<file path="config.mk">
export PLATFORM = asap7
export DESIGN_NAME = ex_mem_pipe_flat
export DESIGN_NICKNAME = d
export VERILOG_FILES = /design/src/rtl/ex_mem_pipe_if.sv /design/src/rtl/ex_mem_pipe.sv /design/src/flat_wrapper.sv
export SDC_FILE = /design/constraint.sdc
export NUM_CORES = 1
export LEC_CHECK = 0
export BUFFER_PORTS_ARGS = -buffer_cell BUFx2_ASAP7_75t_R
export CORE_ASPECT_RATIO = 0.6
export CORE_MARGIN = 0.75
export CORE_UTILIZATION = 53
export CORNER = TC
export CTS_CLUSTER_DIAMETER = 8
export DETAILED_ROUTE_END_ITERATION = 10
export GPL_TIMING_DRIVEN = 0
export PLACE_DENSITY = 0.95
export SYNTH_ARGS = -nofsm -noshare
export SYNTH_HDL_FRONTEND = slang
export SYNTH_SLANG_ARGS = --single-unit
</file>
<file path="constraint.sdc">
# times in ps, capacitances in fF
create_clock -name clk_i -period 310 [get_ports clk_i]
set_input_delay 62 -clock clk_i [delete_from_list [all_inputs] [get_ports clk_i]]
set_output_delay 62 -clock clk_i [all_outputs]
set_load 1 [all_outputs]
</file>
<file path="src/rtl/ex_mem_pipe_if.sv">
// EX/MEM handshake bundle: EX-side beat input, MEM-side beat output, flush and occupancy.
// The master side drives the EX beat, flush and out_ready_i; the slave side is the pipe stage.
interface ex_mem_pipe_if #(
    parameter int unsigned DATA_W  = 32,
    parameter int unsigned RADDR_W = 5
);
    logic               in_valid_i;
    logic               in_ready_o;
    logic [DATA_W-1:0]  alu_out_i;
    logic [DATA_W-1:0]  store_data_i;
    logic [RADDR_W-1:0] rd_addr_i;
    logic               mem_rd_i;
    logic               mem_wr_i;
    logic               mem_to_reg_i;
    logic               reg_wr_i;
    logic               flush_i;
    logic               out_valid_o;
    logic               out_ready_i;
    logic [DATA_W-1:0]  alu_out_o;
    logic [DATA_W-1:0]  store_data_o;
    logic [RADDR_W-1:0] rd_addr_o;
    logic               mem_rd_o;
    logic               mem_wr_o;
    logic               mem_to_reg_o;
    logic               reg_wr_o;
    logic [1:0]         occupancy_o;

    modport master (
        output in_valid_i, alu_out_i, store_data_i, rd_addr_i,
               mem_rd_i, mem_wr_i, mem_to_reg_i, reg_wr_i, flush_i, out_ready_i,
        input  in_ready_o, out_valid_o, alu_out_o, store_data_o, rd_addr_o,
               mem_rd_o, mem_wr_o, mem_to_reg_o, reg_wr_o, occupancy_o
    );

    modport slave (
        input  in_valid_i, alu_out_i, store_data_i, rd_addr_i,
               mem_rd_i, mem_wr_i, mem_to_reg_i, reg_wr_i, flush_i, out_ready_i,
        output in_ready_o, out_valid_o, alu_out_o, store_data_o, rd_addr_o,
               mem_rd_o, mem_wr_o, mem_to_reg_o, reg_wr_o, occupancy_o
    );
endinterface

</file>
<file path="src/rtl/ex_mem_pipe.sv">
// EX/MEM pipeline stage with valid/ready handshake, flush and bubble-gated controls.
// Define EX_MEM_SKID_EN for a 2-entry skid buffer with a registered in_ready_o.
module ex_mem_pipe #(
    parameter int unsigned DATA_W  = 32,
    parameter int unsigned RADDR_W = 5
) (
    input  logic          clk_i,
    input  logic          rst_i,
    ex_mem_pipe_if.slave  bus
);
    typedef struct packed {
        logic [DATA_W-1:0]  alu_out;
        logic [DATA_W-1:0]  store_data;
        logic [RADDR_W-1:0] rd_addr;
        logic               mem_rd;
        logic               mem_wr;
        logic               mem_to_reg;
        logic               reg_wr;
    } beat_t;

    beat_t      in_beat;
    beat_t      head_q;
    beat_t      head_d;
    logic       head_valid_q;
    logic       head_valid_d;
    logic       in_ready;
    logic       accept;
    logic       deliver;
    logic [1:0] occ_q;
    logic [1:0] occ_d;

    always_comb begin
        in_beat            = '0;
        in_beat.alu_out    = bus.alu_out_i;
        in_beat.store_data = bus.store_data_i;
        in_beat.rd_addr    = bus.rd_addr_i;
        in_beat.mem_rd     = bus.mem_rd_i;
        in_beat.mem_wr     = bus.mem_wr_i;
        in_beat.mem_to_reg = bus.mem_to_reg_i;
        in_beat.reg_wr     = bus.reg_wr_i;
    end

    // Flush wins over accept; a delivery in the flush cycle still happens.
    assign accept  = bus.in_valid_i & in_ready & ~bus.flush_i;
    assign deliver = head_valid_q & bus.out_ready_i;

`ifdef EX_MEM_SKID_EN
    beat_t skid_q;
    beat_t skid_d;
    logic  skid_valid_q;
    logic  skid_valid_d;
    logic  ready_q;

    assign in_ready = ready_q;

    always_comb begin
        head_d       = head_q;
        head_valid_d = head_valid_q;
        skid_d       = skid_q;
        skid_valid_d = skid_valid_q;
        if (bus.flush_i) begin
            head_valid_d = 1'b0;
            skid_valid_d = 1'b0;
        end else if (deliver) begin
            // in_ready is low whenever skid is full, so skid refill never collides with accept
            if (skid_valid_q) begin
                head_d       = skid_q;
                skid_valid_d = 1'b0;
            end else if (accept) begin
                head_d = in_beat;
            end else begin
                head_valid_d = 1'b0;
            end
        end else if (accept) begin
            if (head_valid_q) begin
                skid_d       = in_beat;
                skid_valid_d = 1'b1;
            end else begin
                head_d       = in_beat;
                head_valid_d = 1'b1;
            end
        end
        if (!head_valid_d) begin
            {head_d.mem_rd, head_d.mem_wr, head_d.mem_to_reg, head_d.reg_wr} = 4'b0000;
        end
    end

    assign occ_d = {skid_valid_d, head_valid_d & ~skid_valid_d};

    always_ff @(posedge clk_i) begin
        if (rst_i) begin
            skid_q       <= '0;
            skid_valid_q <= 1'b0;
            ready_q      <= 1'b1;
        end else begin
            skid_q       <= skid_d;
            skid_valid_q <= skid_valid_d;
            ready_q      <= ~skid_valid_d;
        end
    end
`else
    assign in_ready = ~head_valid_q | bus.out_ready_i;

    always_comb begin
        head_d       = head_q;
        head_valid_d = head_valid_q;
        if (bus.flush_i) begin
            head_valid_d = 1'b0;
        end else if (accept) begin
            head_d       = in_beat;
            head_valid_d = 1'b1;
        end else if (deliver) begin
            head_valid_d = 1'b0;
        end
        if (!head_valid_d) begin
            {head_d.mem_rd, head_d.mem_wr, head_d.mem_to_reg, head_d.reg_wr} = 4'b0000;
        end
    end

    assign occ_d = {1'b0, head_valid_d};
`endif

    // Head register: controls are stored pre-gated so a bubble never carries a write.
    always_ff @(posedge clk_i) begin
        if (rst_i) begin
            head_q       <= '0;
            head_valid_q <= 1'b0;
            occ_q        <= 2'b00;
        end else begin
            head_q       <= head_d;
            head_valid_q <= head_valid_d;
            occ_q        <= occ_d;
        end
    end

    assign bus.in_ready_o   = in_ready;
    assign bus.out_valid_o  = head_valid_q;
    assign bus.alu_out_o    = head_q.alu_out;
    assign bus.store_data_o = head_q.store_data;
    assign bus.rd_addr_o    = head_q.rd_addr;
    assign bus.mem_rd_o     = head_q.mem_rd;
    assign bus.mem_wr_o     = head_q.mem_wr;
    assign bus.mem_to_reg_o = head_q.mem_to_reg;
    assign bus.reg_wr_o     = head_q.reg_wr;
    assign bus.occupancy_o  = occ_q;
endmodule

</file>
<file path="src/flat_wrapper.sv">
// flat-port wrapper written by rule: the top's interface ports become plain ports
module ex_mem_pipe_flat 
#(
    parameter int unsigned DATA_W  = 32,
    parameter int unsigned RADDR_W = 5
)
  (clk_i, rst_i, bus_in_valid_i, bus_alu_out_i, bus_store_data_i, bus_rd_addr_i, bus_mem_rd_i, bus_mem_wr_i, bus_mem_to_reg_i, bus_reg_wr_i, bus_flush_i, bus_out_ready_i, bus_in_ready_o, bus_out_valid_o, bus_alu_out_o, bus_store_data_o, bus_rd_addr_o, bus_mem_rd_o, bus_mem_wr_o, bus_mem_to_reg_o, bus_reg_wr_o, bus_occupancy_o);
  ex_mem_pipe_if #(.DATA_W(DATA_W), .RADDR_W(RADDR_W)) bus_i ();
  input  logic clk_i;
  input  logic rst_i;
  input wire logic [$bits(bus_i.in_valid_i)-1:0] bus_in_valid_i;
  input wire logic [$bits(bus_i.alu_out_i)-1:0] bus_alu_out_i;
  input wire logic [$bits(bus_i.store_data_i)-1:0] bus_store_data_i;
  input wire logic [$bits(bus_i.rd_addr_i)-1:0] bus_rd_addr_i;
  input wire logic [$bits(bus_i.mem_rd_i)-1:0] bus_mem_rd_i;
  input wire logic [$bits(bus_i.mem_wr_i)-1:0] bus_mem_wr_i;
  input wire logic [$bits(bus_i.mem_to_reg_i)-1:0] bus_mem_to_reg_i;
  input wire logic [$bits(bus_i.reg_wr_i)-1:0] bus_reg_wr_i;
  input wire logic [$bits(bus_i.flush_i)-1:0] bus_flush_i;
  input wire logic [$bits(bus_i.out_ready_i)-1:0] bus_out_ready_i;
  output wire logic [$bits(bus_i.in_ready_o)-1:0] bus_in_ready_o;
  output wire logic [$bits(bus_i.out_valid_o)-1:0] bus_out_valid_o;
  output wire logic [$bits(bus_i.alu_out_o)-1:0] bus_alu_out_o;
  output wire logic [$bits(bus_i.store_data_o)-1:0] bus_store_data_o;
  output wire logic [$bits(bus_i.rd_addr_o)-1:0] bus_rd_addr_o;
  output wire logic [$bits(bus_i.mem_rd_o)-1:0] bus_mem_rd_o;
  output wire logic [$bits(bus_i.mem_wr_o)-1:0] bus_mem_wr_o;
  output wire logic [$bits(bus_i.mem_to_reg_o)-1:0] bus_mem_to_reg_o;
  output wire logic [$bits(bus_i.reg_wr_o)-1:0] bus_reg_wr_o;
  output wire logic [$bits(bus_i.occupancy_o)-1:0] bus_occupancy_o;
  assign bus_i.in_valid_i = bus_in_valid_i;
  assign bus_i.alu_out_i = bus_alu_out_i;
  assign bus_i.store_data_i = bus_store_data_i;
  assign bus_i.rd_addr_i = bus_rd_addr_i;
  assign bus_i.mem_rd_i = bus_mem_rd_i;
  assign bus_i.mem_wr_i = bus_mem_wr_i;
  assign bus_i.mem_to_reg_i = bus_mem_to_reg_i;
  assign bus_i.reg_wr_i = bus_reg_wr_i;
  assign bus_i.flush_i = bus_flush_i;
  assign bus_i.out_ready_i = bus_out_ready_i;
  assign bus_in_ready_o = bus_i.in_ready_o;
  assign bus_out_valid_o = bus_i.out_valid_o;
  assign bus_alu_out_o = bus_i.alu_out_o;
  assign bus_store_data_o = bus_i.store_data_o;
  assign bus_rd_addr_o = bus_i.rd_addr_o;
  assign bus_mem_rd_o = bus_i.mem_rd_o;
  assign bus_mem_wr_o = bus_i.mem_wr_o;
  assign bus_mem_to_reg_o = bus_i.mem_to_reg_o;
  assign bus_reg_wr_o = bus_i.reg_wr_o;
  assign bus_occupancy_o = bus_i.occupancy_o;
  ex_mem_pipe #(.DATA_W(DATA_W), .RADDR_W(RADDR_W)) u_core (.clk_i(clk_i), .rst_i(rst_i), .bus(bus_i));
endmodule
</file>
<file path="asap7_excerpts/config.mk">
# From asap7/config.mk (excerpt)
# A value set with ?= is a default, which the design's own settings replace.
export DONT_USE_CELLS          = *x1p*_ASAP7* *xp*_ASAP7*
export DONT_USE_CELLS          += SDF* ICG*
export IO_PLACER_H             ?= M4
export IO_PLACER_V             ?= M5
export PLACE_DENSITY ?= 0.60
export MIN_ROUTING_LAYER       ?= M2
export MIN_CLK_ROUTING_LAYER   ?= M4
export MAX_ROUTING_LAYER       ?= M7
</file>
<file path="asap7_excerpts/tech.lef">
# From asap7/lef/asap7_tech_1x_201209.lef (excerpt)
LAYER M1
  TYPE ROUTING ;
  DIRECTION VERTICAL ;
  PITCH 0.036 ;
  WIDTH 0.018 ;
END M1
LAYER M2
  TYPE ROUTING ;
  DIRECTION HORIZONTAL ;
  WIDTH 0.018 ;
  PITCH 0.045 0.036 ;
END M2
LAYER M3
  TYPE ROUTING ;
  DIRECTION VERTICAL ;
  PITCH 0.036 ;
  WIDTH 0.018 ;
END M3
LAYER M4
  TYPE ROUTING ;
  DIRECTION HORIZONTAL ;
  PITCH 0.048 ;
  WIDTH 0.024 ;
END M4
LAYER M5
  TYPE ROUTING ;
  DIRECTION VERTICAL ;
  PITCH 0.048 ;
  WIDTH 0.024 ;
END M5
LAYER M6
  TYPE ROUTING ;
  DIRECTION HORIZONTAL ;
  PITCH 0.064 ;
  WIDTH 0.032 ;
END M6
LAYER M7
  TYPE ROUTING ;
  DIRECTION VERTICAL ;
  PITCH 0.064 ;
  WIDTH 0.032 ;
  TYPE ROUTING ;
  DIRECTION VERTICAL ;
END M7
# From asap7/lef/asap7sc7p5t_28_R_1x_220121a.lef (excerpt)
SITE asap7sc7p5t
  CLASS CORE ;
  SIZE 0.054 BY 0.270 ;
END asap7sc7p5t
</file>
<file path="asap7_excerpts/setRC.tcl">
# From asap7/setRC.tcl (excerpt)
# Resistance in kohm and capacitance in fF, per um of wire. Final timing uses extracted values instead.
set_layer_rc -layer M2 -resistance 4.62311E-02 -capacitance 1.84542E-01
set_layer_rc -layer M3 -resistance 3.63251E-02 -capacitance 1.53955E-01
set_layer_rc -layer M4 -resistance 2.03083E-02 -capacitance 1.89434E-01
set_layer_rc -layer M5 -resistance 1.93005E-02 -capacitance 1.71593E-01
set_layer_rc -layer M6 -resistance 1.18619E-02 -capacitance 1.76146E-01
set_layer_rc -layer M7 -resistance 1.25311E-02 -capacitance 1.47030E-01
set_wire_rc -signal -resistance 3.23151E-02 -capacitance 1.73323E-01
set_wire_rc -clock -resistance 5.13971E-02 -capacitance 1.44549E-01
</file>
<file path="asap7_excerpts/cells.lib">
/* An excerpt, not the whole library; the values are those that the flow read. It holds, for a
   selection of cell families, the type with the most instances after synthesis of run 1. Some cells
   of the worst setup path after layout of run 1 are included. Delay tables are given for some arcs
   of that path, cut to the rows and columns near its slews and loads. Further tables are examples,
   with their first few index points only. All files have the units and conditions of the first.
   Everything else is left out. */
/* asap7/lib/NLDM/asap7sc7p5t_INVBUF_RVT_TT_nldm_220122.lib.gz */
library (asap7sc7p5t_INVBUF_RVT_TT_nldm_211120) {
  delay_model : table_lookup;
  capacitive_load_unit (1,ff);
  leakage_power_unit : "1pW";
  time_unit : "1ps";
  voltage_unit : "1V";
  nom_temperature : 25;
  nom_voltage : 0.7;
  operating_conditions (PVT_0P7V_25C) {
    process : 1;
    temperature : 25;
    voltage : 0.7;
  }
  lu_table_template (delay_template_7x7_x1) {
    variable_1 : input_net_transition;
    variable_2 : total_output_net_capacitance;
  }
  cell (BUFx2_ASAP7_75t_R) {
    area : 0.0729;
    leakage_power () {
      value : 136.426;
    }
    pin (Y) {
      direction : output;
      function : "A";
      timing () {
        related_pin : "A";
        timing_sense : positive_unate;
        timing_type : combinational;
        cell_rise (delay_template_7x7_x1) {
          index_1 ("10, 20");
          index_2 ("1.44, 2.88");
          values ( \
            "18.9382, 22.2233", \
            "22.2077, 25.515" \
          );
        }
        cell_fall (delay_template_7x7_x1) {
          index_1 ("20, 40, 80");
          index_2 ("2.88, 5.76, 11.52");
          values ( \
            "26.8191, 32.0155, 41.7962", \
            "33.4216, 38.7057, 48.4234", \
            "42.5447, 48.1008, 57.9234" \
          );
        }
      }
    }
    pin (A) {
      direction : input;
      capacitance : 0.534279;
    }
  }
  cell (INVx1_ASAP7_75t_R) {
    area : 0.04374;
    leakage_power () {
      value : 51.1588;
    }
    pin (Y) {
      direction : output;
      function : "!A";
      timing () {
        related_pin : "A";
        timing_sense : negative_unate;
        timing_type : combinational;
        cell_rise (delay_template_7x7_x1) {
          index_1 ("10, 20, 40, 80");
          index_2 ("0.72, 1.44");
          values ( \
            "8.69936, 11.6159", \
            "11.5932, 15.2686", \
            "15.6899, 20.6986", \
            "21.0838, 28.1233" \
          );
        }
      }
    }
    pin (A) {
      direction : input;
      capacitance : 0.619928;
    }
  }
}
/* asap7/lib/NLDM/asap7sc7p5t_OA_RVT_TT_nldm_211120.lib.gz */
library (asap7sc7p5t_OA_RVT_TT_nldm_211120) {
  power_lut_template (power_template_7x7_x1) {
    variable_1 : input_transition_time;
    variable_2 : total_output_net_capacitance;
  }
  cell (OA211x2_ASAP7_75t_R) {
    area : 0.11664;
    leakage_power () {
      value : 158.446;
    }
    pin (Y) {
      direction : output;
      function : "(A1 * B * C) + (A2 * B * C)";
      internal_power () {
        related_pin : "C";
        when : "(!A1 * A2 * B)";
        rise_power (power_template_7x7_x1) {
          index_1 ("5, 10");
          index_2 ("1.44, 2.88");
          values ( \
            "0.182451, 0.188444", \
            "0.18054, 0.186668" \
          );
        }
      }
    }
    pin (A1) {
      direction : input;
      capacitance : 0.488092;
    }
    pin (A2) {
      direction : input;
      capacitance : 0.516908;
    }
    pin (B) {
      direction : input;
      capacitance : 0.393812;
    }
    pin (C) {
      direction : input;
      capacitance : 0.404454;
    }
  }
}
/* asap7/lib/NLDM/asap7sc7p5t_SEQ_RVT_TT_nldm_220123.lib */
library (asap7sc7p5t_SEQ_RVT_TT_nldm_220123) {
  lu_table_template (delay_template_7x7) {
    variable_1 : input_net_transition;
    variable_2 : total_output_net_capacitance;
  }
  power_lut_template (passive_power_template_7x1) {
    variable_1 : input_transition_time;
  }
  cell (DFFHQNx1_ASAP7_75t_R) {
    area : 0.2916;
    leakage_power () {
      value : 229.737;
    }
    pin (QN) {
      direction : output;
      function : "IQN";
      timing () {
        related_pin : "CLK";
        timing_sense : non_unate;
        timing_type : rising_edge;
        cell_rise (delay_template_7x7) {
          index_1 ("20, 40");
          index_2 ("2.88, 5.76");
          values ( \
            "64.6866, 77.9935", \
            "70.0953, 83.3979" \
          );
        }
      }
    }
    pin (CLK) {
      direction : input;
      capacitance : 0.474736;
      internal_power () {
        when : "(!D * !QN)";
        fall_power (passive_power_template_7x1) {
          index_1 ("5, 10, 20");
          values ( \
            "0.573837, 0.570405, 0.564506" \
          );
        }
      }
    }
    pin (D) {
      direction : input;
      capacitance : 0.558822;
    }
    ff (IQN,IQNN) {
      clocked_on : "CLK";
      next_state : "!D";
    }
  }
}
/* asap7/lib/NLDM/asap7sc7p5t_SIMPLE_RVT_TT_nldm_211120.lib.gz */
library (asap7sc7p5t_SIMPLE_RVT_TT_nldm_211120) {
  lu_table_template (delay_template_7x7_x1) {
    variable_1 : input_net_transition;
    variable_2 : total_output_net_capacitance;
  }
  cell (NOR2x2_ASAP7_75t_R) {
    area : 0.1458;
    pin (Y) {
      direction : output;
      function : "(!A * !B)";
      timing () {
        related_pin : "A";
        timing_sense : negative_unate;
        timing_type : combinational;
        cell_fall (delay_template_7x7_x1) {
          index_1 ("40, 80");
          index_2 ("1.44, 2.88, 5.76");
          values ( \
            "18.053, 21.9103, 27.9938", \
            "24.284, 29.2631, 37.7358" \
          );
        }
      }
    }
    pin (A) {
      direction : input;
      capacitance : 1.93079;
    }
    pin (B) {
      direction : input;
      capacitance : 2.05083;
    }
  }
  cell (OR4x1_ASAP7_75t_R) {
    area : 0.10206;
    leakage_power () {
      value : 88.8269;
    }
    pin (Y) {
      direction : output;
      function : "(A) + (B) + (C) + (D)";
    }
    pin (A) {
      direction : input;
      capacitance : 0.596175;
    }
    pin (B) {
      direction : input;
      capacitance : 0.551855;
    }
    pin (C) {
      direction : input;
      capacitance : 0.547777;
    }
    pin (D) {
      direction : input;
      capacitance : 0.567232;
    }
  }
}
</file>
* Use of the excerpt's cells after synthesis of run 1
** Instances and area
- INVx1 :: number 77, area of all instances 3.368 µm²
- OA211x2 :: number 75, area of all instances 8.748 µm²
- DFFHQNx1 :: number 74, area of all instances 21.578 µm²
- OR4x1 :: number 73, area of all instances 7.450 µm²
- BUFx2 :: number 32, area of all instances 2.333 µm²
- NOR2x2 :: number 1, area of all instances 0.146 µm²
- other types (5) :: number 11, area of all instances 1.414 µm²
- total :: number 343, area of all instances 45.038 µm²

* Cell delays on the worst setup path of the routed design of run 1
Loads are pin plus wire capacitance. Wire resistance can move a delay away from a plain table lookup.
** Launch
- Kind :: reg2out
- Clock arrival at the launching flip-flop :: 61.4 ps
** Arcs
- DFFHQNx1 :: arc CLK->QN, transitions rise->rise, input wire delay 0.0 ps, input transition 22.0 ps, fanout 3, load capacitance 3.27 fF, arc delay 66.9 ps
- NOR2x2 :: arc A->Y, transitions rise->fall, input wire delay 0.3 ps, input transition 41.0 ps, fanout 3, load capacitance 4.23 fF, arc delay 24.8 ps
- BUFx2 :: arc A->Y, transitions fall->fall, input wire delay 0.3 ps, input transition 26.7 ps, fanout 10, load capacitance 6.99 fF, arc delay 35.9 ps
- INVx1 :: arc A->Y, transitions fall->rise, input wire delay 0.7 ps, input transition 29.7 ps, fanout 1, load capacitance 0.56 fF, arc delay 12.6 ps
- BUFx2 :: arc A->Y, transitions rise->rise, input wire delay 0.0 ps, input transition 13.4 ps, fanout 1, load capacitance 1.18 fF, arc delay 19.4 ps
** End of the path
- Data arrival time :: 222.5 ps
- Data required time :: 248.0 ps
- Slack :: 25.5 ps

==> flow_summary_export.csv, run 1 <==
group,metric,value,unit
floorplan,initial_utilization,54.0,%
setup_path,path_class,"register to output pin",
cts,cts.clk_slew.worst_paths,24,ps
route,routed-via-count,3970,
final_layout,fillerInstances,409,
cts,htree_levels,3,
cts,postCtsSetupBuffers,0,
route,routed_wl,1080,um
power_and_ir_drop,clock_power_share,33.9,%
sta,finClkSkew,2.51,ps
setup_path,required,248,ps
setup_path,critPathMaxFanout,10,
power_and_ir_drop,peakVddDrop,0.00334,V
route,wire_per_inst,1.92,um
place,routabilityCongestion,0.596,
setup_path,r2r_slack,89,ps
cts,cts_buffer_depth,2,
setup_path,worstRegToRegCells,5,
min_path,hold_path_depth,3,
grt,gr-usage-m4,7.19,%
setup_path,crit_arrival,223,ps
final_layout,register_area,21.6,um2
logic_synthesis,synthesis.area,45.0,um2
power_and_ir_drop,intPower,483,uW
sta,fin_tns_setup,0,ps
place,dp_slack,76.5,ps
floorplan,die_area,116,um2
floorplan,dieHeight,8.64,um
route,drt_iter0_markers,51,
power_and_ir_drop,power_leakage,55.1,nW
final_layout,drive_gt1_share,56.1,%
sta,fmaxAchievable,3510,MHz
setup_path,worst_setup_path_start_kind,"register",
sta,finalSetupViolations,0,
final_layout,layout_commonest_cell,"BUFx2",
sta,worstMarginPinSlew,56.8,ps
sta,rsz0062_at_grt,"no",
min_path,hp-class,"input pin to register",
sta,min_period,285,ps
sta,finalWorstSetupSlack,25.5,ps
final_layout,n_antenna_cell,0,
sta,hold_viol_final,0,
grt,grt_pass1_vias,3744,
final_layout,layout_common_cells,"185 x BUFx2, 77 x INVx1, 75 x OA211x2",
status,outcome,"completed",
power_and_ir_drop,powerDensity,10700,nW/um2
route,drt_first_pass_iters,4,
logic_synthesis,synth_seq_cells,74,
final_layout,syn_to_final_growth,32.7,%
logic_synthesis,synth_area_leaders,"DFFHQNx1 48%, OA211x2 19%, OR4x1 17%",
sta,slew_headroom,82.2,%
power_and_ir_drop,power_switching,156,uW
power_and_ir_drop,combPwrFrac,17.8,%
sta,fin_crit_sh,91.8,%
place,portBuffers,153,
cts,cts-resized-gates,0,
floorplan,core_area,83.4,um2
route,drcViolationCount,0,
place,dp_hpwl,830,um
floorplan,rows,26,
grt,grt_max_degree,13,
logic_synthesis,syn_area_per_cell,0.131,um2
min_path,min_to,"u_core.bus.alu_out_o[17]$_SDFFE_PP0P_",
grt,track_usage,11.5,%
route,drtAntennaViolNets,0,
setup_path,regToRegEndpoint,"u_core.bus.alu_out_o[9]$_SDFFE_PP0P_",
grt,grt_busiest_layer,"M2",
logic_synthesis,synth_warnings,1,
floorplan,fp.dieW,13.4,um
grt,grt_use_m2,26.8,%
logic_synthesis,synth_top_cell_area_share,47.9,%
sta,slew_viol_final,0,
min_path,hp-start,"bus_alu_out_i[17]",
cts,cts_tree,"built",
logic_synthesis,ys_seq_area_share,47.9,%
cts,clock-sinks,74,
power_and_ir_drop,seqPwrFrac,48.3,%
cts,cts_made_buffers,9,
cts,hold_buffers,0,
grt,overflow,0,
cts,clk_latency,61,ps
logic_synthesis,synthDistinctLibCells,11,
power_and_ir_drop,switching_share,24.4,%
grt,grtUsagem3,19.2,%
final_layout,fin_nets,585,
route,via_per_inst,7.04,
setup_path,r2r_start,"u_core.bus.out_valid_o$_SDFF_PP0_",
cts,cts-root-buf,"BUFx4",
job,maxCapViolations,0,
logic_synthesis,mappedNetlistNets,421,
logic_synthesis,yosys.area.top_type,"DFFHQNx1",
setup_path,crit_path_end_kind,"output pin",
grt,grt_pass1_wl,1710,um
final_layout,multiInputGateArea,16.3,um2
floorplan,io-pin-count,155,
logic_synthesis,syn_inst,343,
-- per-stage QoR --
stage / cell area (um2) / std cells / hold slack [ps] / total power, mW / utilization, %
after floorplan: 45.0 / 343 / 77.6 / 0.387 / -
after global placement: 57.7 / 548 / 75.6 / 0.431 / 69.2
after detailed placement: 57.7 / 548 / 75.5 / 0.433 / 69.2
after CTS: 59.8 / 564 / 46.5 / 0.640 / 71.7
after global routing: 59.8 / 564 / 44.2 / 0.655 / 71.7
final: 59.8 / 564 / 47.3 / 0.639 / 71.7
-- critical path, cell delays in order (launching register included) --
cell	delay [ps]
DFFHQNx1	67
NOR2x2	25
BUFx2	36
INVx1	13
BUFx2	19
-- cell usage after synthesis --
master,instances
INVx1,77
OA211x2,75
DFFHQNx1,74
OR4x1,73
BUFx2,32
BUFx6f,6
BUFx3,2
BUFx12f,1
INVx2,1
NOR2x2,1
TIELOx1,1
-- registers in the layout (all words and copies together) (netlist names) --
register and flops:
u_core.bus.mem_wr_o 1, u_core.bus.rd_addr_o 5, u_core.bus.reg_wr_o 1, u_core.bus.alu_out_o 32, u_core.bus.store_data_o 32, u_core.bus.mem_rd_o 1, u_core.bus.mem_to_reg_o 1, u_core.bus.out_valid_o 1
-- how the worst max path moves through the flow --
stage,cells after the start,startpoint,to,slack (ps)
floorplan,5,u_core.bus.out_valid_o$_SDFF_PP0_,u_core.bus.alu_out_o[0]$_SDFFE_PP0P_,108
detailed placement,6,bus_flush_i,u_core.bus.alu_out_o[1]$_SDFFE_PP0P_,77
global route,4,u_core.bus.out_valid_o$_SDFF_PP0_,bus_in_ready_o,15
finish,4,u_core.bus.out_valid_o$_SDFF_PP0_,bus_in_ready_o,25
global placement,6,bus_flush_i,u_core.bus.alu_out_o[2]$_SDFFE_PP0P_,78
CTS,4,u_core.bus.out_valid_o$_SDFF_PP0_,bus_in_ready_o,25
-- logic make-up (layout without fill, tap and decap cells) --
family	count (synthesis)	after routing	share of synthesized area (%)
compound gates	75	75	19.4
buf+inv	119	288	15.7
flops	74	74	47.9
other cells	1	1	0.0971
simple gates	74	74	16.9
-- power by group through the flow --
stage	Sequential (mW)	Combinational [mW]	Clock (mW)
after floorplan	0.320	0.0673	0
after global placement	0.320	0.111	0
after detailed placement	0.320	0.113	0
after CTS	0.309	0.114	0.217
after global routing	0.309	0.119	0.226
final	0.309	0.114	0.216
-- cell type report --
| cell class | count | area share (%) |
|---|---|---|
| Timing Repair Buffer | 153 | 18.7 |
| Sequential cell | 74 | 36.1 |
| Clock buffer | 14 | 3.20 |
| Tie cell | 1 | 0.0732 |
| Multi-Input combinational cell | 149 | 27.3 |
| Inverter | 78 | 5.73 |
| Tap cell | 52 | 2.54 |
| Buffer | 41 | 6.10 |
| Clock inverter | 2 | 0.244 |
-- routing by layer --
layer / vias up / wire length [um]
M6: 0 / 0
M7: - / 0
M4: 92 / 185
M3: 376 / 446
M2: 1967 / 402
M1: 1535 / -
M5: 0 / 49
Note: power is estimated with default switching activity, not from simulation.
==> run 2, diff against run 1 <==
- ABC_AREA: unset -> 1
- CORE_UTILIZATION: 53 -> 56
- CTS_CLUSTER_DIAMETER: 8 -> unset
==> run 2 against run 1 <==
  * Flip-flop and latch count unchanged
  * Sequential power decreased by 3%
  * First-iteration DRC count increased by 41%
  * Utilization decreased by 0.63 points
  * Register-to-register slack improved by 14 ps
  * Clock power decreased by 3%
  * Synthesized cell count increased by 22%
  * Largest cell class is now multi-input gates
  * Sequential share of layout area decreased by 6.7 points
  * Highest routed layer unchanged
  * Worst hold slack got worse by 22 ps
==> flow_summary_export.csv, run 2 <==
group,metric,value,unit
setup_path,crit_path_end_kind,"output pin",
logic_synthesis,synthTopCellsByCount,"77 x INVx1, 74 x DFFHQNx1, 74 x OAI21x1",
power_and_ir_drop,switching_share,28.1,%
logic_synthesis,synth_warnings,1,
logic_synthesis,synth_top_cell_area_share,36.8,%
sta,hold_viol_final,0,
setup_path,critPathBufInv,3,
route,drt_iter0_markers,72,
setup_path,path_class,"register to output pin",
setup_path,crit_slowest_cell,"DFFHQNx1",
route,via_per_inst,6.82,
setup_path,required,248,ps
route,drtAntennaViolNets,0,
cts,clock-sinks,74,
route,wire_per_inst,1.88,um
power_and_ir_drop,intPower,455,uW
floorplan,dieHeight,9.42,um
route,routed_wl,1210,um
power_and_ir_drop,combPwrFrac,19.5,%
sta,slew_viol_final,0,
logic_synthesis,synthDistinctLibCells,14,
cts,cts-root-buf,"BUFx4",
setup_path,worst_setup_path_start_kind,"register",
cts,clk_latency,62,ps
cts,cts-resized-gates,0,
floorplan,fp.dieW,14.7,um
floorplan,initial_utilization,56.8,%
power_and_ir_drop,power_leakage,64.3,nW
floorplan,io-pin-count,155,
setup_path,cpPeakStageDelay,64,ps
floorplan,rows,29,
sta,fmaxAchievable,3480,MHz
sta,finClkSkew,3.01,ps
power_and_ir_drop,powerDensity,8640,nW/um2
min_path,hp-class,"input pin to register",
grt,grt_max_degree,13,
place,portBuffers,152,
sta,slew_headroom,79.1,%
floorplan,core_area,103,um2
final_layout,layout_commonest_cell,"BUFx2",
final_layout,drive_gt1_share,36.1,%
sta,fin_crit_sh,92.8,%
status,outcome,"completed",
cts,cts_made_buffers,9,
route,wirelength_m2,438,um
logic_synthesis,yosys.area.top_type,"DFFHQNx1",
final_layout,fin_nets,659,
grt,grt_pass1_vias,4188,
route,drcViolationCount,0,
cts,cts_buffer_depth,2,
logic_synthesis,syn_area_per_cell,0.140,um2
job,maxCapViolations,0,
logic_synthesis,mappedNetlistNets,496,
setup_path,crit_arrival,226,ps
logic_synthesis,synth_seq_cells,74,
sta,fin_tns_setup,0,ps
place,dp_hpwl,952,um
sta,rsz0062_at_grt,"no",
logic_synthesis,synth.most_common_cell,"INVx1",
final_layout,layout_common_cells,"161 x BUFx2, 77 x INVx1, 74 x OAI21x1, 74 x DFFHQNx1",
route,drt_first_pass_iters,4,
setup_path,crit_family,"buffers and inverters",
cts,cts_tree,"built",
logic_synthesis,synthesis.area,58.6,um2
cts,postCtsSetupBuffers,0,
sta,finalSetupViolations,0,
sta,hold_ws,25.1,ps
route,wl_m4,175,um
grt,overflow,0,
sta,min_period,288,ps
grt,grt_pass1_wl,1920,um
grt,track_usage,11.0,%
cts,hold_buffers,0,
final_layout,final_area,73.3,um2
logic_synthesis,async_flop_share,0,%
logic_synthesis,syn_inst,418,
power_and_ir_drop,clock_power_share,33.0,%
logic_synthesis,synth_ff_type,"DFFHQNx1",
logic_synthesis,synth_area_leaders,"DFFHQNx1 37%, NAND3x1 20%, OAI21x1 15%",
setup_path,critPathMaxFanout,10,
power_and_ir_drop,seqPwrFrac,47.5,%
power_and_ir_drop,peakVddDrop,0.00306,V
power_and_ir_drop,power_switching,178,uW
sta,worstMarginPinSlew,66.8,ps
final_layout,n_antenna_cell,0,
floorplan,die_area,139,um2
setup_path,crit_chain,"NOR2x2, INVx2, BUFx3, BUFx2",
place,routabilityCongestion,0.551,
place,place_area,71.4,um2
cts,htree_levels,3,
route,dr.max_layer_used,"M5",
route,routed-via-count,4383,
route,wl_m3,538,um
final_layout,syn_to_final_growth,25.0,%
logic_synthesis,ys_seq_area_share,36.8,%
cts,cts.clk_slew.worst_paths,24,ps
[run 2: worst register-to-register path, stage delays in order (launching register included)]
cell,delay [ps]
DFFHQNx1,64
NOR2x2,21
INVx2,13
BUFx6f,25
BUFx4f,37
NAND3x1,19
AOI21x1,15
[run 2: stage by stage]
| step | setup WS, ps | util [%] | instances | power [mW] |
|---|---|---|---|---|
| 2_1_floorplan | 120 | - | 418 | 0.393 |
| 5_1_grt | 14.8 | 71.0 | 643 | 0.649 |
| 4_1_cts | 20.9 | 71.0 | 643 | 0.635 |
| 6_report | 22.4 | 71.0 | 643 | 0.633 |
| 3_5_place_dp | 78.9 | 69.2 | 628 | 0.436 |
| 3_3_place_gp | 80.2 | 69.2 | 628 | 0.434 |
[run 2: power by group through the flow]
stage / Clock (mW) / Combinational, mW / Sequential (mW)
finish: 0.209 / 0.123 / 0.301
detailed placement: 0 / 0.123 / 0.313
floorplan: 0 / 0.0806 / 0.312
CTS: 0.210 / 0.124 / 0.301
global route: 0.219 / 0.129 / 0.301
global placement: 0 / 0.122 / 0.312
[run 2: logic make-up after synthesis]
kind of cell,share of synthesized area [%]
other,0.0746
AO/OA/AOI/OAI,29.3
AND/OR/NAND/NOR,20.8
flip-flops,36.8
buffers and inverters,13.1
[run 2: area by class of cell]
type | instances | area (um2)
fillers | 520 | 29.9
plain buffers | 41 | 4.24
repair buffers | 152 | 11.1
tie cells | 1 | 0.0437
clock inverters | 3 | 0.219
inverters | 78 | 3.43
clock buffers | 12 | 1.68
multi-input cells | 224 | 29.3
flip-flops and latches | 74 | 21.6
well taps | 58 | 1.69
[run 2: final timing paths]
path | start | to | slack (ps) | depth (start not counted)
worst min-delay path | bus_store_data_i[9] | u_core.bus.store_data_o[9]$_SDFFE_PP0P_ | 25 | 3
worst min register to register | u_core.bus.alu_out_o[17]$_SDFFE_PP0P_ | u_core.bus.alu_out_o[17]$_SDFFE_PP0P_ | 63 | 3
worst max register to register | u_core.bus.out_valid_o$_SDFF_PP0_ | u_core.bus.alu_out_o[16]$_SDFFE_PP0P_ | 103 | 6
worst max-delay path | u_core.bus.out_valid_o$_SDFF_PP0_ | bus_in_ready_o | 22 | 4
[run 2: layer usage]
| metal | global-route usage (%) | up-vias |
|---|---|---|
| M1 | - | 1681 |
| M2 | 25.6 | 2271 |
| M6 | 0 | 0 |
| M7 | 0 | - |
| M3 | 19.9 | 343 |
| M5 | 3.43 | 0 |
| M4 | 5.16 | 88 |
==> run 3, diff against run 2 <==
- CAP_MARGIN: unset -> 40
- CELL_PAD_IN_SITES_DETAIL_PLACEMENT: unset -> 0
- CELL_PAD_IN_SITES_GLOBAL_PLACEMENT: unset -> 1
- CORE_UTILIZATION: 56 -> 43
==> run 3 against run 2 <==
  * Setup slack lost 1.2 ps
  * Clock skew shrank 0.45 ps
  * Non-clock buffer count is the same
  * Die area grew 26%
  * Power down 5.0%
  * Sequential share of layout area about the same
  * Clock power is 15% lower
  * Flip-flop and latch count unchanged
  * Largest cell class unchanged
==> flow_summary_export.csv, run 3 (synthesized netlist as in run 2, its figures left out) <==
group,metric,value,unit
route,routed-via-count,4323,
grt,grt_pass1_wl,2010,um
cts,cts_made_buffers,9,
sta,worstMarginPinSlew,65.6,ps
route,wl_m4,143,um
sta,min_period,289,ps
final_layout,n_antenna_cell,0,
grt,overflow,0,
min_path,min_to,"u_core.bus.mem_rd_o$_SDFFE_PP0P_",
floorplan,initial_utilization,43.7,%
cts,postCtsSetupBuffers,0,
final_layout,fin_nets,659,
setup_path,required,248,ps
route,dr.max_layer_used,"M5",
power_and_ir_drop,seqPwrFrac,50.0,%
min_path,hp-start,"bus_mem_rd_i",
setup_path,crit_arrival,227,ps
final_layout,layout_common_cells,"161 x BUFx2, 77 x INVx1, 74 x OAI21x1, 74 x DFFHQNx1",
setup_path,cpPeakStageDelay,66,ps
sta,finClkSkew,2.56,ps
sta,hold_viol_final,0,
setup_path,crit_path_end_kind,"output pin",
route,wire_per_inst,1.93,um
floorplan,core_area,134,um2
power_and_ir_drop,intPower,423,uW
grt,grt_pass1_vias,4253,
power_and_ir_drop,peakVddDrop,0.00253,V
setup_path,r2r_start,"u_core.bus.out_valid_o$_SDFF_PP0_",
cts,cts.clk_slew.worst_paths,24,ps
sta,fmaxAchievable,3460,MHz
cts,hold_buffers,0,
power_and_ir_drop,combPwrFrac,20.6,%
route,via_per_inst,6.63,
route,routed_wl,1260,um
setup_path,worstRegToRegCells,6,
route,drt_first_pass_iters,4,
power_and_ir_drop,powerDensity,8220,nW/um2
route,drtAntennaViolNets,0,
power_and_ir_drop,power_leakage,63.6,nW
setup_path,crit_slowest_cell,"DFFHQNx1",
power_and_ir_drop,power_switching,178,uW
place,dp_cells,636,
final_layout,instances_no_fill,652,
final_layout,drive_gt1_share,36.2,%
floorplan,rows,33,
route,wl_m3,526,um
route,drt_iter0_markers,64,
power_and_ir_drop,clock_power_share,29.4,%
final_layout,layout_commonest_cell,"BUFx2",
setup_path,crit_chain,"NOR2x2, INVx2, BUFx3, BUFx2",
place,routabilityCongestion,0.548,
floorplan,io-pin-count,155,
grt,track_usage,8.98,%
setup_path,r2r_slack,101,ps
floorplan,dieHeight,10.5,um
route,wirelength_m2,527,um
cts,cts-resized-gates,0,
route,drcViolationCount,0,
sta,rsz0062_at_grt,"no",
cts,cts_buffer_depth,2,
place,portBuffers,152,
power_and_ir_drop,switching_share,29.7,%
sta,slew_viol_final,0,
final_layout,syn_to_final_growth,24.8,%
setup_path,critPathMaxFanout,10,
min_path,hold_path_depth,3,
sta,fin_crit_sh,93.2,%
sta,fin_tns_setup,0,ps
cts,cts_tree,"built",
job,maxCapViolations,0,
cts,htree_levels,3,
floorplan,fp.dieW,16.6,um
grt,grt_max_degree,13,
min_path,hp-class,"input pin to register",
setup_path,path_class,"register to output pin",
cts,clock-sinks,74,
floorplan,die_area,175,um2
place,dp_hpwl,982,um
status,outcome,"completed",
setup_path,worst_setup_path_start_kind,"register",
cts,clk_latency,62,ps
setup_path,regToRegEndpoint,"u_core.bus.alu_out_o[7]$_SDFFE_PP0P_",
cts,cts-root-buf,"BUFx4",
sta,finalSetupViolations,0,
sta,slew_headroom,79.5,%
run 3: cell type report:
type	count	area (um2)
Tie cell	1	0.0437
Inverter	78	3.43
Multi-Input combinational cell	224	29.3
Sequential cell	74	21.6
Tap cell	66	1.92
Clock buffer	12	1.27
Timing Repair Buffer	152	11.1
Clock inverter	4	0.292
Buffer	41	4.24
Fill cell	674	61.1
run 3: worst max path at each step:
stage / from / depth (start not counted) / slack, ps / end
after floorplan: u_core.bus.out_valid_o$_SDFF_PP0_ / 6 / 120 / u_core.bus.mem_rd_o$_SDFFE_PP0P_
after global placement: bus_out_ready_i / 5 / 80 / bus_in_ready_o
after detailed placement: bus_out_ready_i / 5 / 79 / bus_in_ready_o
after CTS: u_core.bus.out_valid_o$_SDFF_PP0_ / 4 / 19 / bus_in_ready_o
after global routing: u_core.bus.out_valid_o$_SDFF_PP0_ / 4 / 12 / bus_in_ready_o
final: u_core.bus.out_valid_o$_SDFF_PP0_ / 4 / 21 / bus_in_ready_o
run 3: critical path: cells and delay by family (launching register included):
family | cells | cell delay (ps)
buffers and inverters | 3 | 75
flip-flops | 1 | 66
AND/OR/NAND/NOR | 1 | 21
run 3: power by group through the flow:
stage                     sequential (mW)  clock, mW  combinational (mW)
after global routing                0.301      0.188               0.130
after global placement              0.312          0               0.123
after CTS                           0.301      0.179               0.125
final                               0.301      0.177               0.124
after detailed placement            0.313          0               0.124
after floorplan                     0.312          0              0.0806
run 3: metrics by stage:
stage / cell area (um2) / hold WS, ps / setup WS [ps] / total power, mW / util [%]
after floorplan: 58.6 / 65.1 / 120 / 0.393 / -
after global placement: 71.6 / 62.9 / 79.7 / 0.435 / 53.4
after detailed placement: 71.6 / 63.4 / 79.3 / 0.437 / 53.4
after CTS: 73.2 / 23.4 / 18.7 / 0.604 / 54.5
after global routing: 73.2 / 20.6 / 12.0 / 0.619 / 54.5
final: 73.2 / 24.8 / 21.2 / 0.601 / 54.5
run 3: per-layer routing:
layer / vias to the layer above / global-route usage (%)
M2: 2264 / 21.4
M5: 0 / 3.06
M6: 0 / 0
M4: 85 / 4.08
M1: 1682 / -
M3: 292 / 15.6
M7: - / 0
